`src/rtl/multicycle_pkg.sv`:
```
`default_nettype none
// ============================================================================
//  Module      : multicycle_pkg
//  Description : Shared sequencer types: state encoding, opcode class
//                constants and the class-to-step-count function.
//  Revision    : 1.0 - initial release
// ============================================================================
package multicycle_pkg;

    typedef enum logic [1:0] {
        ST_IDLE   = 2'd0,
        ST_EXEC   = 2'd1,
        ST_HALTED = 2'd2
    } state_t;

    localparam logic [3:0] c_CLASS_NOP  = 4'h0;
    localparam logic [3:0] c_CLASS_HALT = 4'hF;

    // Number of micro-steps for an opcode class; HALT reports 1 but never executes.
    function automatic logic [3:0] class_steps(input logic [3:0] op_class);
        logic [3:0] v_count;
        v_count = 4'd1;
        if (op_class == c_CLASS_NOP) begin
            v_count = 4'd1;
        end else if (op_class <= 4'h7) begin
            v_count = 4'd2;
        end else if (op_class <= 4'hB) begin
            v_count = 4'd3;
        end else if (op_class <= 4'hE) begin
            v_count = 4'd2;
        end else begin
            v_count = 4'd1;
        end
        return v_count;
    endfunction

endpackage
`default_nettype wire

```
`src/rtl/multicycle_sequencer_opclass_steps.sv`:
```
`default_nettype none
// ============================================================================
//  Module      : opclass_steps
//  Description : Combinational lookup from opcode class to micro-step count.
//  Revision    : 1.0 - initial release
// ============================================================================
module opclass_steps
    import multicycle_pkg::*;
#(
    parameter int STEP_W = 3
) (
    input  logic [3:0]      op_class,
    output logic [STEP_W:0] count
);

    logic [3:0] w_count4;

    // Table lookup resized to the step-count width.
    always_comb begin
        w_count4 = class_steps(op_class);
        count    = (STEP_W + 1)'(w_count4);
    end

endmodule
`default_nettype wire

```
`src/rtl/multicycle_sequencer.sv`:
```
`default_nettype none
// ============================================================================
//  Module      : multicycle_sequencer
//  Description : Walks each accepted opcode through its micro-steps, supports
//                back-to-back issue, a run enable and a HALT/resume state.
//  Revision    : 1.0 - initial release
// ============================================================================
module multicycle_sequencer
    import multicycle_pkg::*;
#(
    parameter int OPCODE_W = 8,
    parameter int STEP_W   = 3
) (
    input  logic                clock,
    input  logic                reset,
    input  logic                run,
    input  logic                instr_valid,
    input  logic [OPCODE_W-1:0] instr_in,
    input  logic                resume,
    output logic                instr_ready,
    output logic [OPCODE_W-1:0] opcode_out,
    output logic [STEP_W-1:0]   step,
    output logic                last_step,
    output logic                instr_done,
    output logic                halted
);

    localparam logic [STEP_W-1:0] c_STEP_ONE = 1;
    localparam logic [STEP_W:0]   c_CNT_ONE  = 1;

    state_t              r_state;
    state_t              w_state_nxt;
    logic [OPCODE_W-1:0] r_opcode;
    logic [OPCODE_W-1:0] w_opcode_nxt;
    logic [STEP_W-1:0]   r_step;
    logic [STEP_W-1:0]   w_step_nxt;
    logic                r_done;
    logic                w_done_nxt;
    logic [STEP_W:0]     w_count;
    logic                w_last;
    logic                w_ready;
    logic                w_accept;
    logic [3:0]          w_in_class;

    assign w_in_class = instr_in[OPCODE_W-1 -: 4];

    // Step count of the instruction currently being executed.
    opclass_steps #(
        .STEP_W   (STEP_W)
    ) u_opclass_steps (
        .op_class (r_opcode[OPCODE_W-1 -: 4]),
        .count    (w_count)
    );

    // Handshake and step-status decode from the current state.
    always_comb begin
        w_last   = (r_state == ST_EXEC) && ({1'b0, r_step} == (w_count - c_CNT_ONE));
        w_ready  = run && ((r_state == ST_IDLE) || w_last);
        w_accept = w_ready && instr_valid;
    end

    // Next-state logic; everything holds while run is low.
    always_comb begin
        w_state_nxt  = r_state;
        w_opcode_nxt = r_opcode;
        w_step_nxt   = r_step;
        w_done_nxt   = 1'b0;
        if (run) begin
            w_done_nxt = w_last;
            if (w_accept) begin
                w_opcode_nxt = instr_in;
                w_step_nxt   = '0;
                w_state_nxt  = (w_in_class == c_CLASS_HALT) ? ST_HALTED : ST_EXEC;
            end else begin
                case (r_state)
                    ST_EXEC: begin
                        if (w_last) begin
                            w_state_nxt = ST_IDLE;
                            w_step_nxt  = '0;
                        end else begin
                            w_step_nxt  = r_step + c_STEP_ONE;
                        end
                    end
                    ST_HALTED: begin
                        if (resume) begin
                            w_state_nxt = ST_IDLE;
                            w_step_nxt  = '0;
                        end
                    end
                    default: begin
                        w_state_nxt = r_state;
                    end
                endcase
            end
        end
    end

    // Single state register; reset abandons any instruction silently.
    always_ff @(posedge clock) begin
        if (reset) begin
            r_state  <= ST_IDLE;
            r_opcode <= '0;
            r_step   <= '0;
            r_done   <= 1'b0;
        end else begin
            r_state  <= w_state_nxt;
            r_opcode <= w_opcode_nxt;
            r_step   <= w_step_nxt;
            r_done   <= w_done_nxt;
        end
    end

    assign instr_ready = w_ready;
    assign opcode_out  = r_opcode;
    assign step        = r_step;
    assign last_step   = w_last;
    assign instr_done  = r_done;
    assign halted      = (r_state == ST_HALTED);

endmodule
`default_nettype wire

```
`config.mk`:
```
export PLATFORM = asap7
export DESIGN_NAME = multicycle_sequencer
export DESIGN_NICKNAME = d
export VERILOG_FILES = /design/src/rtl/multicycle_pkg.sv /design/src/rtl/multicycle_sequencer_opclass_steps.sv /design/src/rtl/multicycle_sequencer.sv
export SDC_FILE = /design/constraint.sdc
export NUM_CORES = 1
export LEC_CHECK = 0
export ABC_AREA = 0
export ABC_CLOCK_PERIOD_IN_PS = 660
export BUFFER_PORTS_ARGS = -buffer_cell BUFx2_ASAP7_75t_R
export CAP_MARGIN = 20
export CORE_MARGIN = 1
export CORE_UTILIZATION = 58
export CORNER = WC
export CTS_CLUSTER_DIAMETER = 5
export DETAILED_ROUTE_END_ITERATION = 7
export PLACE_DENSITY = 0.95
export SLEW_MARGIN = 20
export SYNTH_ARGS = -nofsm -noshare
export SYNTH_HDL_FRONTEND = slang
export SYNTH_SLANG_ARGS = --single-unit
```
`constraint.sdc`:
```
# times in ps, capacitances in fF
create_clock -name clock -period 660 [get_ports clock]
set_input_delay 0 -clock clock [delete_from_list [all_inputs] [get_ports clock]]
set_output_delay 0 -clock clock [all_outputs]
set_load 0.5 [all_outputs]
```
==> report_table.html, run 1 <==
<table>
<tr><th>Metric</th><th>Value</th></tr>
<tr><th colspan="2">Setup path</th></tr>
<tr><td>Logic depth of the worst register-to-register path</td><td>6</td></tr>
<tr><td>Worst reg2reg path endpoint</td><td>opcode_out[2]$_SDFFE_PP0P_</td></tr>
<tr><td>Category of the most critical setup path</td><td>reg -&gt; out</td></tr>
<tr><td>Endpoint required time on the critical path</td><td>660 ps</td></tr>
<tr><td>R2R Path Start</td><td>r_state[1]$_SDFFE_PP0P_</td></tr>
<tr><td>CP endpoint kind</td><td>primary output</td></tr>
<tr><td>Worst setup SP type</td><td>register</td></tr>
<tr><td>R2R setup slack</td><td>186 ps</td></tr>
<tr><td>Arr. time, crit path</td><td>484 ps</td></tr>
<tr><td>Largest fanout on the critical path</td><td>18</td></tr>
<tr><th colspan="2">Placement</th></tr>
<tr><td>Final GP Congestion</td><td>0.502</td></tr>
<tr><td>Worst setup slack after placement</td><td>194 ps</td></tr>
<tr><td>IO buf count</td><td>27</td></tr>
<tr><td>Half-perimeter wire length after detailed placement</td><td>246 µm</td></tr>
<tr><th colspan="2">Synthesis</th></tr>
<tr><td>Net count after synthesis</td><td>146</td></tr>
<tr><td>Yosys top cell area share</td><td>25.6%</td></tr>
<tr><td>Cell type with the highest aggregate area in the netlist</td><td>DFFHQNx1</td></tr>
<tr><td>Synthesized area</td><td>16.0 µm²</td></tr>
<tr><td>Proportion of synthesized chip area in sequential cells</td><td>25.6%</td></tr>
<tr><td>Number of distinct library cells after synthesis</td><td>29</td></tr>
<tr><td>Main area contributors after synthesis</td><td>DFFHQNx1 (26%), AND3x1 (12%), OR3x1 (9.3%)</td></tr>
<tr><td>Number of warnings issued by yosys</td><td>1</td></tr>
<tr><td>Number of flip-flops and latches in the synthesized netlist</td><td>14</td></tr>
<tr><td>Syn_area_per_cell</td><td>0.120 µm²</td></tr>
<tr><td>Gate count of the mapped netlist</td><td>133</td></tr>
<tr><th colspan="2">CTS</th></tr>
<tr><td>Clock tree from TritonCTS</td><td>done</td></tr>
<tr><td>Clock-pin transition on the worst setup and hold timing paths</td><td>39 ps</td></tr>
<tr><td>Clock sink count</td><td>14</td></tr>
<tr><td>Clock network latency to the later pin of the worst-skew pair</td><td>62 ps</td></tr>
<tr><td>Total CTS buffers</td><td>3</td></tr>
<tr><td>Maximum level of the CTS H-tree</td><td>1</td></tr>
<tr><td>Clock tree root buffer cell</td><td>BUFx2</td></tr>
<tr><td>Post-CTS Repair Setup Buffers</td><td>0</td></tr>
<tr><td>Worst-case clock buffer depth</td><td>2</td></tr>
<tr><th colspan="2">Cells and area</th></tr>
<tr><td>Fin util</td><td>70.4%</td></tr>
<tr><td>Number of diodes added for antenna fixing</td><td>0</td></tr>
<tr><td>Final layout net count</td><td>173</td></tr>
<tr><td>Layout cell share with drive strength beyond 1</td><td>35.4%</td></tr>
<tr><td>Synth-to-Final Area Change</td><td>17.4%</td></tr>
<tr><td># fillers</td><td>137</td></tr>
<tr><th colspan="2">Run</th></tr>
<tr><td>Maximum capacitance violations</td><td>0</td></tr>
<tr><th colspan="2">Route</th></tr>
<tr><td>Drt total wl</td><td>322 µm</td></tr>
<tr><td>M3 wire length</td><td>170 µm</td></tr>
<tr><td>Drt initial violations</td><td>39</td></tr>
<tr><td>Overall via count from detail_route</td><td>1374</td></tr>
<tr><td>Final routed DRC violation total</td><td>0</td></tr>
<tr><td>Length of routed wiring on M2</td><td>105 µm</td></tr>
<tr><td>Length of routed M4 wiring</td><td>36 µm</td></tr>
<tr><td>Routed wire length per instance</td><td>1.64 µm</td></tr>
<tr><td>Detailed Routing Iterations Pass 1</td><td>2</td></tr>
<tr><td>ANT nets after route</td><td>0</td></tr>
<tr><td>Via/cell ratio</td><td>7.01</td></tr>
<tr><th colspan="2">STA</th></tr>
<tr><td>Setup Skew</td><td>4.56 ps</td></tr>
<tr><td>Endpoints failing setup</td><td>0</td></tr>
<tr><td>RSZ-0062 raised after global routing</td><td>false</td></tr>
<tr><td>Minimum clock period after layout</td><td>484 ps</td></tr>
<tr><td>Period utilization</td><td>73.3%</td></tr>
<tr><td>Transition time at the pin with the least slew margin</td><td>176 ps</td></tr>
<tr><td>Final count of hold timing violations</td><td>0</td></tr>
<tr><td>Fmax</td><td>2.07 GHz</td></tr>
<tr><td>Setup TNS after final layout</td><td>0 ps</td></tr>
<tr><td>Max-slew violation count</td><td>0</td></tr>
<tr><td>Post-layout worst setup margin</td><td>176 ps</td></tr>
<tr><td>Worst relative slew slack</td><td>45.1%</td></tr>
<tr><th colspan="2">Power</th></tr>
<tr><td>Switching fraction of total power</td><td>35.6%</td></tr>
<tr><td>NetSw</td><td>0.0000180 W</td></tr>
<tr><td>Internal Pwr Total</td><td>0.0000325 W</td></tr>
<tr><td>Total power divided by cell area</td><td>2710 nW/µm²</td></tr>
<tr><td>Clock power frac</td><td>19.3%</td></tr>
<tr><td>Sequential Power Share</td><td>46.4%</td></tr>
<tr><td>Leakage power figure</td><td>237 nW</td></tr>
<tr><td>Max IR drop VDD</td><td>0.00167 V</td></tr>
<tr><td>Combinational power share</td><td>34.3%</td></tr>
<tr><th colspan="2">Global route</th></tr>
<tr><td>Maximum number of pins on one net before global-route repair</td><td>20</td></tr>
<tr><td>First-pass GRT wire length</td><td>529 µm</td></tr>
<tr><td>Gr usage total</td><td>7.76%</td></tr>
<tr><td>Via count of the first global-routing pass</td><td>1283</td></tr>
<tr><td>Total congestion overflow after global routing</td><td>0</td></tr>
<tr><th colspan="2">Run status</th></tr>
<tr><td>Result of the run</td><td>complete, no violations</td></tr>
<tr><th colspan="2">Floorplan</th></tr>
<tr><td>Top-level I/O count</td><td>28</td></tr>
<tr><td>Die W</td><td>7.24 µm</td></tr>
<tr><td>Total Die Area</td><td>52.5 µm²</td></tr>
<tr><td>Die height</td><td>7.24 µm</td></tr>
<tr><td># rows</td><td>19</td></tr>
<tr><td>Total core area</td><td>26.6 µm²</td></tr>
<tr><td>Initial standard-cell utilization of the core</td><td>60.0%</td></tr>
<tr><th colspan="2">Min path</th></tr>
<tr><td>Worst Hold Depth</td><td>2</td></tr>
<tr><td>Worst Hold End</td><td>step[1]$_SDFFE_PP0P_</td></tr>
<tr><td>Path class of the lowest-slack min-delay path</td><td>in -&gt; reg</td></tr>
<tr><td>Origin of the worst min-delay path</td><td>instr_valid</td></tr>
</table>
==> final cells by class <==
type	instances	area (µm²)	share of cell area (%)
Clock buffer	3	0.219	1.17
Inverter	18	0.948	5.06
Multi-Input combinational cell	93	10.2	54.4
Sequential cell	14	4.08	21.8
Tap cell	38	1.11	5.92
Timing Repair Buffer	30	2.19	11.7
==> what timing repair did <==
action                     4_1_cts  5_1_grt
setup endpoints to repair        0        0
hold buffers                     2        0
resized for setup                0        0
hold endpoints to repair         3        0
==> layout by cell type (no fill, tap or decap), types with 4 or more instances in the layout <==
cell type,netlist,layout
AND3x1,21,21
AO21x2,4,4
AO32x1,8,8
AOI211x1,5,5
AOI21x1,9,9
BUFx2,5,33
DFFHQNx1,14,14
INVx1,12,12
OR3x1,17,17
==> metal layers <==
layer  share of wire, %  up-vias  GRT usage (%)
M1                    -      544              -
M2                   33      701           15.7
M3                   53      105           17.0
M4                   11       24           2.52
M5                  3.4        0           2.33
M6                    0        0              0
M7                    0        -              0
==> stage by stage <==
stage	area, µm²	hold WS (ps)	instances	power (W)
2_1_floorplan	16.0	28.0	133	0.0000385
3_3_place_gp	18.4	52.9	191	0.0000412
3_5_place_dp	18.4	54.7	191	0.0000416
4_1_cts	18.7	0.209	196	0.0000505
5_1_grt	18.7	2.45	196	0.0000520
6_report	18.7	0.606	196	0.0000507
==> cells in the mapped netlist, drive strengths merged <==
library cell and number:
OR3 18, AND3 21, INV 18, AOI221 2
AOI211 5, XNOR2 1, AND4 4, DFFHQN 14
AND5 1, AOI21 9, OAI21 3, AO21 6
AO32 8, AOI22 1, NOR3 1, OA211 3
AND2 3, BUF 8, AO211 2, NAND2 2
NOR2 3
==> critical path, cell delays in order (launching register included) <==
cell      delay [ps]
DFFHQNx1         123
NOR3x1            51
NOR2x1            31
AO211x2           96
AO21x1            72
BUFx2             44
==> worst max-delay path by stage <==
stage | start | endpoint | slack, ps | cells past startpoint
final | opcode_out[7]$_SDFFE_PP0P_ | instr_ready | 176 | 5
after floorplan | r_state[1]$_SDFFE_PP0P_ | opcode_out[2]$_SDFFE_PP0P_ | 265 | 6
after detailed placement | r_state[1]$_SDFFE_PP0P_ | opcode_out[0]$_SDFFE_PP0P_ | 194 | 6
after CTS | r_state[1]$_SDFFE_PP0P_ | instr_ready | 177 | 5
after global placement | r_state[1]$_SDFFE_PP0P_ | opcode_out[0]$_SDFFE_PP0P_ | 205 | 6
after global routing | r_state[1]$_SDFFE_PP0P_ | instr_ready | 157 | 5
==> registers in the layout, summed over array words and instances, names as in the netlist <==
signal and count:
instr_done 1, opcode_out 8, r_state 2, step 3
==> kinds of logic after synthesis <==
kind of cell / count (synthesis) / synth area share (%)
compound gates: 39 / 32.4
xor+xnor: 1 / 1.01
buf+inv: 26 / 10.6
flops: 14 / 25.6
simple gates: 53 / 30.4
==> power groups by stage <==
stage / registers [W] / logic, W / clock network, W
final: 0.0000235 / 0.0000174 / 0.00000978
after floorplan: 0.0000242 / 0.0000143 / 0
after global placement: 0.0000243 / 0.0000169 / 0
after CTS: 0.0000235 / 0.0000174 / 0.00000959
after detailed placement: 0.0000243 / 0.0000172 / 0
after global routing: 0.0000236 / 0.0000182 / 0.0000102
No activity file was read; power rests on OpenSTA's default activity.
==> run 2: changes to the inputs <==
Settings changed: ABC_CLOCK_PERIOD_IN_PS 660 to 490, CORE_UTILIZATION 58 to 54, PLACE_DENSITY 0.95 to 0.91.
Clock period 660 ps to 490 ps, I/O delays scaled along.
==> report_table.html, run 2 (synthesis results as in run 1) <==
<table>
<tr><th>Metric</th><th>Value</th></tr>
<tr><th colspan="2">Run status</th></tr>
<tr><td>Result of the run</td><td>complete, no violations (unchanged)</td></tr>
<tr><th colspan="2">Cells and area</th></tr>
<tr><td>Most frequent standard cell in the layout excluding fill and tap cells</td><td>BUFx2 (unchanged)</td></tr>
<tr><td>Final layout net count</td><td>181 (was 173)</td></tr>
<tr><td>Number of diodes added for antenna fixing</td><td>0 (unchanged)</td></tr>
<tr><td>Layout cell share with drive strength beyond 1</td><td>38.9% (was 35.4%)</td></tr>
<tr><td>Leading cell types in the layout, fill and taps excluded</td><td>BUFx2 (41), AND3x1 (21), OR3x1 (17), DFFHQNx1 (14), INVx1 (12) (was BUFx2 (33), AND3x1 (21), OR3x1 (17), DFFHQNx1 (14), INVx1 (12))</td></tr>
<tr><td>Number of flip-flops in the largest register</td><td>8 (unchanged)</td></tr>
<tr><td>Synth-to-Final Area Change</td><td>21.8% (was 17.4%)</td></tr>
<tr><th colspan="2">CTS</th></tr>
<tr><td>Clock network latency to the later pin of the worst-skew pair</td><td>64 ps (was 62 ps)</td></tr>
<tr><td>Clock tree root buffer cell</td><td>BUFx2 (unchanged)</td></tr>
<tr><td>Clock-pin transition on the worst setup and hold timing paths</td><td>40 ps (was 39 ps)</td></tr>
<tr><td>Clock sink count</td><td>14 (unchanged)</td></tr>
<tr><td>Maximum level of the CTS H-tree</td><td>1 (unchanged)</td></tr>
<tr><td>Worst-case clock buffer depth</td><td>2 (unchanged)</td></tr>
<tr><td>Clock tree from TritonCTS</td><td>done (unchanged)</td></tr>
<tr><td>Resized Gates After CTS</td><td>0 (unchanged)</td></tr>
<tr><td>Total CTS buffers</td><td>3 (unchanged)</td></tr>
<tr><th colspan="2">STA</th></tr>
<tr><td>Final count of hold timing violations</td><td>0 (unchanged)</td></tr>
<tr><td>RSZ-0062 raised after global routing</td><td>false (unchanged)</td></tr>
<tr><td>Worst relative slew slack</td><td>45.7% (was 45.1%)</td></tr>
<tr><td>Setup TNS after final layout</td><td>0 ps (unchanged)</td></tr>
<tr><td>Minimum clock period after layout</td><td>444 ps</td></tr>
<tr><td>Setup Skew</td><td>5.20 ps (was 4.56 ps)</td></tr>
<tr><td>Fmax</td><td>2.25 GHz</td></tr>
<tr><td>Endpoints failing setup</td><td>0 (unchanged)</td></tr>
<tr><td>Post-layout worst setup margin</td><td>45.8 ps (was 176 ps)</td></tr>
<tr><td>Period utilization</td><td>90.7%</td></tr>
<tr><td>Transition time at the pin with the least slew margin</td><td>174 ps (was 176 ps)</td></tr>
<tr><td>Max-slew violation count</td><td>0 (unchanged)</td></tr>
<tr><td>Hold slack</td><td>7.56 ps (was 0.606 ps)</td></tr>
<tr><th colspan="2">Route</th></tr>
<tr><td>Detailed Routing Iterations Pass 1</td><td>2 (unchanged)</td></tr>
<tr><td>Overall via count from detail_route</td><td>1389 (was 1374)</td></tr>
<tr><td>Drt total wl</td><td>327 µm (was 322 µm)</td></tr>
<tr><td>ANT nets after route</td><td>0 (unchanged)</td></tr>
<tr><td>Routed wire length per instance</td><td>1.60 µm (was 1.64 µm)</td></tr>
<tr><td>Drt initial violations</td><td>24 (was 39)</td></tr>
<tr><td>Via/cell ratio</td><td>6.78 (was 7.01)</td></tr>
<tr><td>Final routed DRC violation total</td><td>0 (unchanged)</td></tr>
<tr><th colspan="2">Min path</th></tr>
<tr><td>Path class of the lowest-slack min-delay path</td><td>in -&gt; reg (unchanged)</td></tr>
<tr><th colspan="2">Floorplan</th></tr>
<tr><td>Die height</td><td>7.43 µm (was 7.24 µm)</td></tr>
<tr><td># rows</td><td>19 (unchanged)</td></tr>
<tr><td>Total Die Area</td><td>55.3 µm² (was 52.5 µm²)</td></tr>
<tr><td>Total core area</td><td>27.7 µm² (was 26.6 µm²)</td></tr>
<tr><td>Initial standard-cell utilization of the core</td><td>57.6% (was 60.0%)</td></tr>
<tr><td>Die W</td><td>7.43 µm (was 7.24 µm)</td></tr>
<tr><td>Top-level I/O count</td><td>28 (unchanged)</td></tr>
<tr><th colspan="2">Run</th></tr>
<tr><td>Maximum capacitance violations</td><td>0 (unchanged)</td></tr>
<tr><th colspan="2">Power</th></tr>
<tr><td>NetSw</td><td>0.0000257 W (was 0.0000180 W)</td></tr>
<tr><td>Switching fraction of total power</td><td>34.3% (was 35.6%)</td></tr>
<tr><td>Internal Pwr Total</td><td>0.0000490 W (was 0.0000325 W)</td></tr>
<tr><td>Combinational power share</td><td>35.4% (was 34.3%)</td></tr>
<tr><td>Clock power frac</td><td>22.3% (was 19.3%)</td></tr>
<tr><td>Leakage power figure</td><td>247 nW (was 237 nW)</td></tr>
<tr><td>Total power divided by cell area</td><td>3850 nW/µm² (was 2710 nW/µm²)</td></tr>
<tr><td>Sequential Power Share</td><td>42.3% (was 46.4%)</td></tr>
<tr><td>Max IR drop VDD</td><td>0.00214 V (was 0.00167 V)</td></tr>
<tr><th colspan="2">Placement</th></tr>
<tr><td>IO buf count</td><td>27 (unchanged)</td></tr>
<tr><td>Half-perimeter wire length after detailed placement</td><td>253 µm (was 246 µm)</td></tr>
<tr><td>Worst setup slack after placement</td><td>53.5 ps (was 194 ps)</td></tr>
<tr><td>Final GP Congestion</td><td>0.488 (was 0.502)</td></tr>
<tr><th colspan="2">Setup path</th></tr>
<tr><td>Worst setup SP type</td><td>register (unchanged)</td></tr>
<tr><td>Arr. time, crit path</td><td>444 ps (was 484 ps)</td></tr>
<tr><td>Category of the most critical setup path</td><td>reg -&gt; out (unchanged)</td></tr>
<tr><td>Endpoint required time on the critical path</td><td>490 ps (was 660 ps)</td></tr>
<tr><td>CP endpoint kind</td><td>primary output (unchanged)</td></tr>
<tr><td>Largest fanout on the critical path</td><td>9 (was 18)</td></tr>
<tr><th colspan="2">Global route</th></tr>
<tr><td>Gr usage total</td><td>7.38% (was 7.76%)</td></tr>
<tr><td>First-pass GRT wire length</td><td>550 µm (was 529 µm)</td></tr>
<tr><td>Maximum number of pins on one net before global-route repair</td><td>20 (unchanged)</td></tr>
<tr><td>Total congestion overflow after global routing</td><td>0 (unchanged)</td></tr>
<tr><td>Via count of the first global-routing pass</td><td>1318 (was 1283)</td></tr>
</table>
[run 2: cell types whose count changed in the layout (fill, tap and decap cells not counted), sizes merged]
cell  previous run  this run
BUF             33        42
[run 2: worst paths after layout]
path / start / to / slack, ps / cells past startpoint
max reg2reg: r_state[1]$_SDFFE_PP0P_ / opcode_out[6]$_SDFFE_PP0P_ / 74 / 6
min reg2reg: opcode_out[0]$_SDFFE_PP0P_ / opcode_out[0]$_SDFFE_PP0P_ / 134 / 3
max: opcode_out[7]$_SDFFE_PP0P_ / instr_ready / 46 / 5
min: reset / step[1]$_SDFFE_PP0P_ / 8 / 3
[run 2: per-stage QoR]
step / area [µm²] / total power [W] / utilization [%] / std cells
3_3_place_gp: 18.4 / 0.0000556 / 66.5 / 192
3_5_place_dp: 18.4 / 0.0000562 / 66.5 / 192
6_report: 19.4 / 0.0000749 / 70.1 / 205
2_1_floorplan: 16.0 / 0.0000517 / - / 133
5_1_grt: 19.4 / 0.0000771 / 70.1 / 205
4_1_cts: 19.0 / 0.0000721 / 68.5 / 199
[run 2: critical path, cell delays in order, from the launching register on]
cell      delay, ps
DFFHQNx1        125
NOR3x1           53
NOR2x1           33
AO211x2          67
AO21x1           59
BUFx2            42
[run 2: cell type report]
type,count,area [µm²]
Inverter,18,0.948
Fill cell,147,8.28
Clock buffer,4,0.335
Sequential cell,14,4.08
Multi-Input combinational cell,93,10.2
Tap cell,38,1.11
Timing Repair Buffer,38,2.77
[run 2: what timing repair did]
item                       in CTS  in global routing
hold endpoints to repair        3                  0
setup endpoints to repair       0                  1
hold buffers                    3                  0
setup buffers                   0                  6
[run 2: routing by layer]
layer | global-route usage, % | routed length (µm)
M2 | 14.9 | 113
M3 | 15.6 | 170
M4 | 2.17 | 31
M5 | 2.96 | 11
M6 | 0 | 0
M7 | 0 | 0
[run 2: power by group through the flow]
| stage | sequential [W] | clock (W) | combinational, W |
|---|---|---|---|
| 2_1_floorplan | 0.0000325 | 0 | 0.0000192 |
| 3_3_place_gp | 0.0000327 | 0 | 0.0000229 |
| 3_5_place_dp | 0.0000328 | 0 | 0.0000234 |
| 4_1_cts | 0.0000317 | 0.0000168 | 0.0000237 |
| 5_1_grt | 0.0000318 | 0.0000176 | 0.0000277 |
| 6_report | 0.0000317 | 0.0000167 | 0.0000265 |
==> run 3: changes to the inputs <==
Settings changed: PLACE_DENSITY 0.91 to 0.8.
==> report_table.html, run 3 (synthesis results as in run 1) <==
<table>
<tr><th>Metric</th><th>Value</th></tr>
<tr><th colspan="2">Route</th></tr>
<tr><td>ANT nets after route</td><td>0 (unchanged)</td></tr>
<tr><td>Routed wire length per instance</td><td>1.67 µm (was 1.60 µm)</td></tr>
<tr><td>Overall via count from detail_route</td><td>1397 (was 1389)</td></tr>
<tr><td>Drt total wl</td><td>333 µm (was 327 µm)</td></tr>
<tr><td>Length of routed M4 wiring</td><td>36 µm (was 31 µm)</td></tr>
<tr><td>M3 wire length</td><td>169 µm (was 170 µm)</td></tr>
<tr><td>Highest signal layer in the routed design</td><td>M5 (unchanged)</td></tr>
<tr><td>Length of routed wiring on M2</td><td>116 µm (was 113 µm)</td></tr>
<tr><td>Final routed DRC violation total</td><td>0 (unchanged)</td></tr>
<tr><td>Via/cell ratio</td><td>7.02 (was 6.78)</td></tr>
<tr><td>Detailed Routing Iterations Pass 1</td><td>2 (unchanged)</td></tr>
<tr><td>Drt initial violations</td><td>52 (was 24)</td></tr>
<tr><th colspan="2">Floorplan</th></tr>
<tr><td># rows</td><td>19 (unchanged)</td></tr>
<tr><td>Die W</td><td>7.43 µm (unchanged)</td></tr>
<tr><td>Total core area</td><td>27.7 µm² (unchanged)</td></tr>
<tr><td>Total Die Area</td><td>55.3 µm² (unchanged)</td></tr>
<tr><td>Die height</td><td>7.43 µm (unchanged)</td></tr>
<tr><td>Initial standard-cell utilization of the core</td><td>57.6% (unchanged)</td></tr>
<tr><td>Top-level I/O count</td><td>28 (unchanged)</td></tr>
<tr><th colspan="2">Placement</th></tr>
<tr><td>Final GP Congestion</td><td>0.476 (was 0.488)</td></tr>
<tr><td>Half-perimeter wire length after detailed placement</td><td>250 µm (was 253 µm)</td></tr>
<tr><td>IO buf count</td><td>27 (unchanged)</td></tr>
<tr><td>Worst setup slack after placement</td><td>77.1 ps (was 53.5 ps)</td></tr>
<tr><th colspan="2">Cells and area</th></tr>
<tr><td>Number of diodes added for antenna fixing</td><td>0 (unchanged)</td></tr>
<tr><td>Synth-to-Final Area Change</td><td>19.1% (was 21.8%)</td></tr>
<tr><td>Fin util</td><td>68.6% (was 70.1%)</td></tr>
<tr><td>Final layout net count</td><td>175 (was 181)</td></tr>
<tr><td>Number of flip-flops in the largest register</td><td>8 (unchanged)</td></tr>
<tr><td>Layout cell share with drive strength beyond 1</td><td>36.6% (was 38.9%)</td></tr>
<tr><td>Most frequent standard cell in the layout excluding fill and tap cells</td><td>BUFx2 (unchanged)</td></tr>
<tr><td>Leading cell types in the layout, fill and taps excluded</td><td>BUFx2 (34), AND3x1 (21), OR3x1 (17), DFFHQNx1 (14), INVx1 (12) (was BUFx2 (41), AND3x1 (21), OR3x1 (17), DFFHQNx1 (14), INVx1 (12))</td></tr>
<tr><th colspan="2">CTS</th></tr>
<tr><td>Maximum level of the CTS H-tree</td><td>1 (unchanged)</td></tr>
<tr><td>Clock network latency to the later pin of the worst-skew pair</td><td>64 ps (about the same)</td></tr>
<tr><td>Post-CTS Repair Setup Buffers</td><td>0 (unchanged)</td></tr>
<tr><td>Clock sink count</td><td>14 (unchanged)</td></tr>
<tr><td>Clock-pin transition on the worst setup and hold timing paths</td><td>43 ps (was 40 ps)</td></tr>
<tr><td>Clock tree root buffer cell</td><td>BUFx2 (unchanged)</td></tr>
<tr><td>Total CTS buffers</td><td>3 (unchanged)</td></tr>
<tr><td>Worst-case clock buffer depth</td><td>2 (unchanged)</td></tr>
<tr><td>Resized Gates After CTS</td><td>0 (unchanged)</td></tr>
<tr><td>Clock tree from TritonCTS</td><td>done (unchanged)</td></tr>
<tr><th colspan="2">Min path</th></tr>
<tr><td>Worst Hold Depth</td><td>4 (was 3)</td></tr>
<tr><td>Path class of the lowest-slack min-delay path</td><td>in -&gt; reg (unchanged)</td></tr>
<tr><td>Origin of the worst min-delay path</td><td>run (was reset)</td></tr>
<tr><td>Worst Hold End</td><td>step[0]$_SDFFE_PP0P_ (was step[1]$_SDFFE_PP0P_)</td></tr>
<tr><th colspan="2">Setup path</th></tr>
<tr><td>Slowest CP cell</td><td>AND3x1 (was DFFHQNx1)</td></tr>
<tr><td>CP bufs+invs</td><td>1 (unchanged)</td></tr>
<tr><td>Logic depth of the worst register-to-register path</td><td>6 (unchanged)</td></tr>
<tr><td>R2R Path Start</td><td>r_state[1]$_SDFFE_PP0P_ (unchanged)</td></tr>
<tr><td>Endpoint required time on the critical path</td><td>490 ps (about the same)</td></tr>
<tr><td>Arr. time, crit path</td><td>433 ps (was 444 ps)</td></tr>
<tr><td>CP endpoint kind</td><td>primary output (unchanged)</td></tr>
<tr><td>Category of the most critical setup path</td><td>reg -&gt; out (unchanged)</td></tr>
<tr><td>Largest fanout on the critical path</td><td>18 (was 9)</td></tr>
<tr><td>Worst reg2reg path endpoint</td><td>opcode_out[6]$_SDFFE_PP0P_ (unchanged)</td></tr>
<tr><td>Delay contributed by the slowest stage of the critical path</td><td>122 ps (was 125 ps)</td></tr>
<tr><td>Top cell family by delay on the critical path</td><td>simple AND/OR/NAND/NOR gates (was compound AO/OA/AOI/OAI gates)</td></tr>
<tr><td>Worst setup SP type</td><td>register (unchanged)</td></tr>
<tr><td>CP Cell Sequence</td><td>AND3x1 &gt; AO21x1 &gt; BUFx2 (was NOR3x1 &gt; NOR2x1 &gt; AO211x2 &gt; AO21x1 &gt; BUFx2)</td></tr>
<tr><td>R2R setup slack</td><td>67 ps (was 74 ps)</td></tr>
<tr><th colspan="2">Global route</th></tr>
<tr><td>Maximum number of pins on one net before global-route repair</td><td>20 (unchanged)</td></tr>
<tr><td>Gr usage total</td><td>7.65% (was 7.38%)</td></tr>
<tr><td>Total congestion overflow after global routing</td><td>0 (unchanged)</td></tr>
<tr><td>Via count of the first global-routing pass</td><td>1373 (was 1318)</td></tr>
<tr><td>First-pass GRT wire length</td><td>579 µm (was 550 µm)</td></tr>
<tr><th colspan="2">Power</th></tr>
<tr><td>Leakage power figure</td><td>242 nW (was 247 nW)</td></tr>
<tr><td>Design Power</td><td>0.0000726 W (was 0.0000749 W)</td></tr>
<tr><td>Max IR drop VDD</td><td>0.00203 V (was 0.00214 V)</td></tr>
<tr><td>Total power divided by cell area</td><td>3820 nW/µm² (was 3850 nW/µm²)</td></tr>
<tr><th colspan="2">STA</th></tr>
<tr><td>Fmax</td><td>2.31 GHz (was 2.25 GHz)</td></tr>
<tr><td>Setup TNS after final layout</td><td>0 ps (unchanged)</td></tr>
<tr><td>Hold slack</td><td>9.52 ps (was 7.56 ps)</td></tr>
<tr><td>RSZ-0062 raised after global routing</td><td>false (unchanged)</td></tr>
<tr><td>Final count of hold timing violations</td><td>0 (unchanged)</td></tr>
<tr><td>Minimum clock period after layout</td><td>433 ps (was 444 ps)</td></tr>
<tr><td>Setup Skew</td><td>5.88 ps (was 5.20 ps)</td></tr>
<tr><td>Max-slew violation count</td><td>0 (unchanged)</td></tr>
<tr><td>Transition time at the pin with the least slew margin</td><td>178 ps (was 174 ps)</td></tr>
<tr><td>Endpoints failing setup</td><td>0 (unchanged)</td></tr>
<tr><td>Post-layout worst setup margin</td><td>57.1 ps (was 45.8 ps)</td></tr>
<tr><td>Worst relative slew slack</td><td>44.4% (was 45.7%)</td></tr>
<tr><td>Period utilization</td><td>88.3% (was 90.7%)</td></tr>
<tr><th colspan="2">Run</th></tr>
<tr><td>Maximum capacitance violations</td><td>0 (unchanged)</td></tr>
<tr><th colspan="2">Run status</th></tr>
<tr><td>Result of the run</td><td>complete, no violations (unchanged)</td></tr>
</table>
## run 3: stage by stage
stage | instance area (µm²) | cells
after floorplan | 16.0 | 133
after global placement | 18.4 | 192
after detailed placement | 18.4 | 192
after CTS | 19.0 | 199
after global routing | 19.0 | 199
final | 19.0 | 199
## run 3: how the worst max path moves through the flow
stage | start | endpoint | cells past startpoint
after floorplan | r_state[1]$_SDFFE_PP0P_ | opcode_out[2]$_SDFFE_PP0P_ | 6
after global placement | r_state[1]$_SDFFE_PP0P_ | r_state[0]$_SDFFE_PP0P_ | 4
after detailed placement | r_state[1]$_SDFFE_PP0P_ | opcode_out[1]$_SDFFE_PP0P_ | 6
after CTS | opcode_out[7]$_SDFFE_PP0P_ | instr_ready | 5
after global routing | opcode_out[7]$_SDFFE_PP0P_ | instr_ready | 5
final | r_state[1]$_SDFFE_PP0P_ | instr_ready | 3
## run 3: cell type report
type / count / area (µm²)
fillers: 164 / 8.70
repair buffers: 32 / 2.35
inverters: 18 / 0.948
multi-input cells: 93 / 10.2
flip-flops and latches: 14 / 4.08
well taps: 38 / 1.11
clock buffers: 4 / 0.335
## run 3: report_power, final
part	total [W]	internal, W	switching, W
registers	0.0000317	0.0000295	0.00000225
clock network	0.0000168	0.00000779	0.00000901
logic	0.0000241	0.00000995	0.0000139
total	0.0000726	0.0000472	0.0000252
## run 3: per-layer routing
layer | vias to the layer above | GRT usage (%)
M7 | - | 0
M6 | 0 | 0
M5 | 0 | 2.59
M4 | 14 | 2.39
M3 | 106 | 16.3
M2 | 728 | 15.7
M1 | 549 | -
## run 3: what timing repair did
action	CTS	global route
hold buffers	3	0
setup endpoints to repair	0	0
hold endpoints to repair	3	0
## run 3: tightest hold or removal path: cells and delay by family
family / cells / cell delay (ps)
AOI/OAI and AO/OA: 2 / 44
buffers and inverters: 1 / 31
and+or+nand+nor: 1 / 20
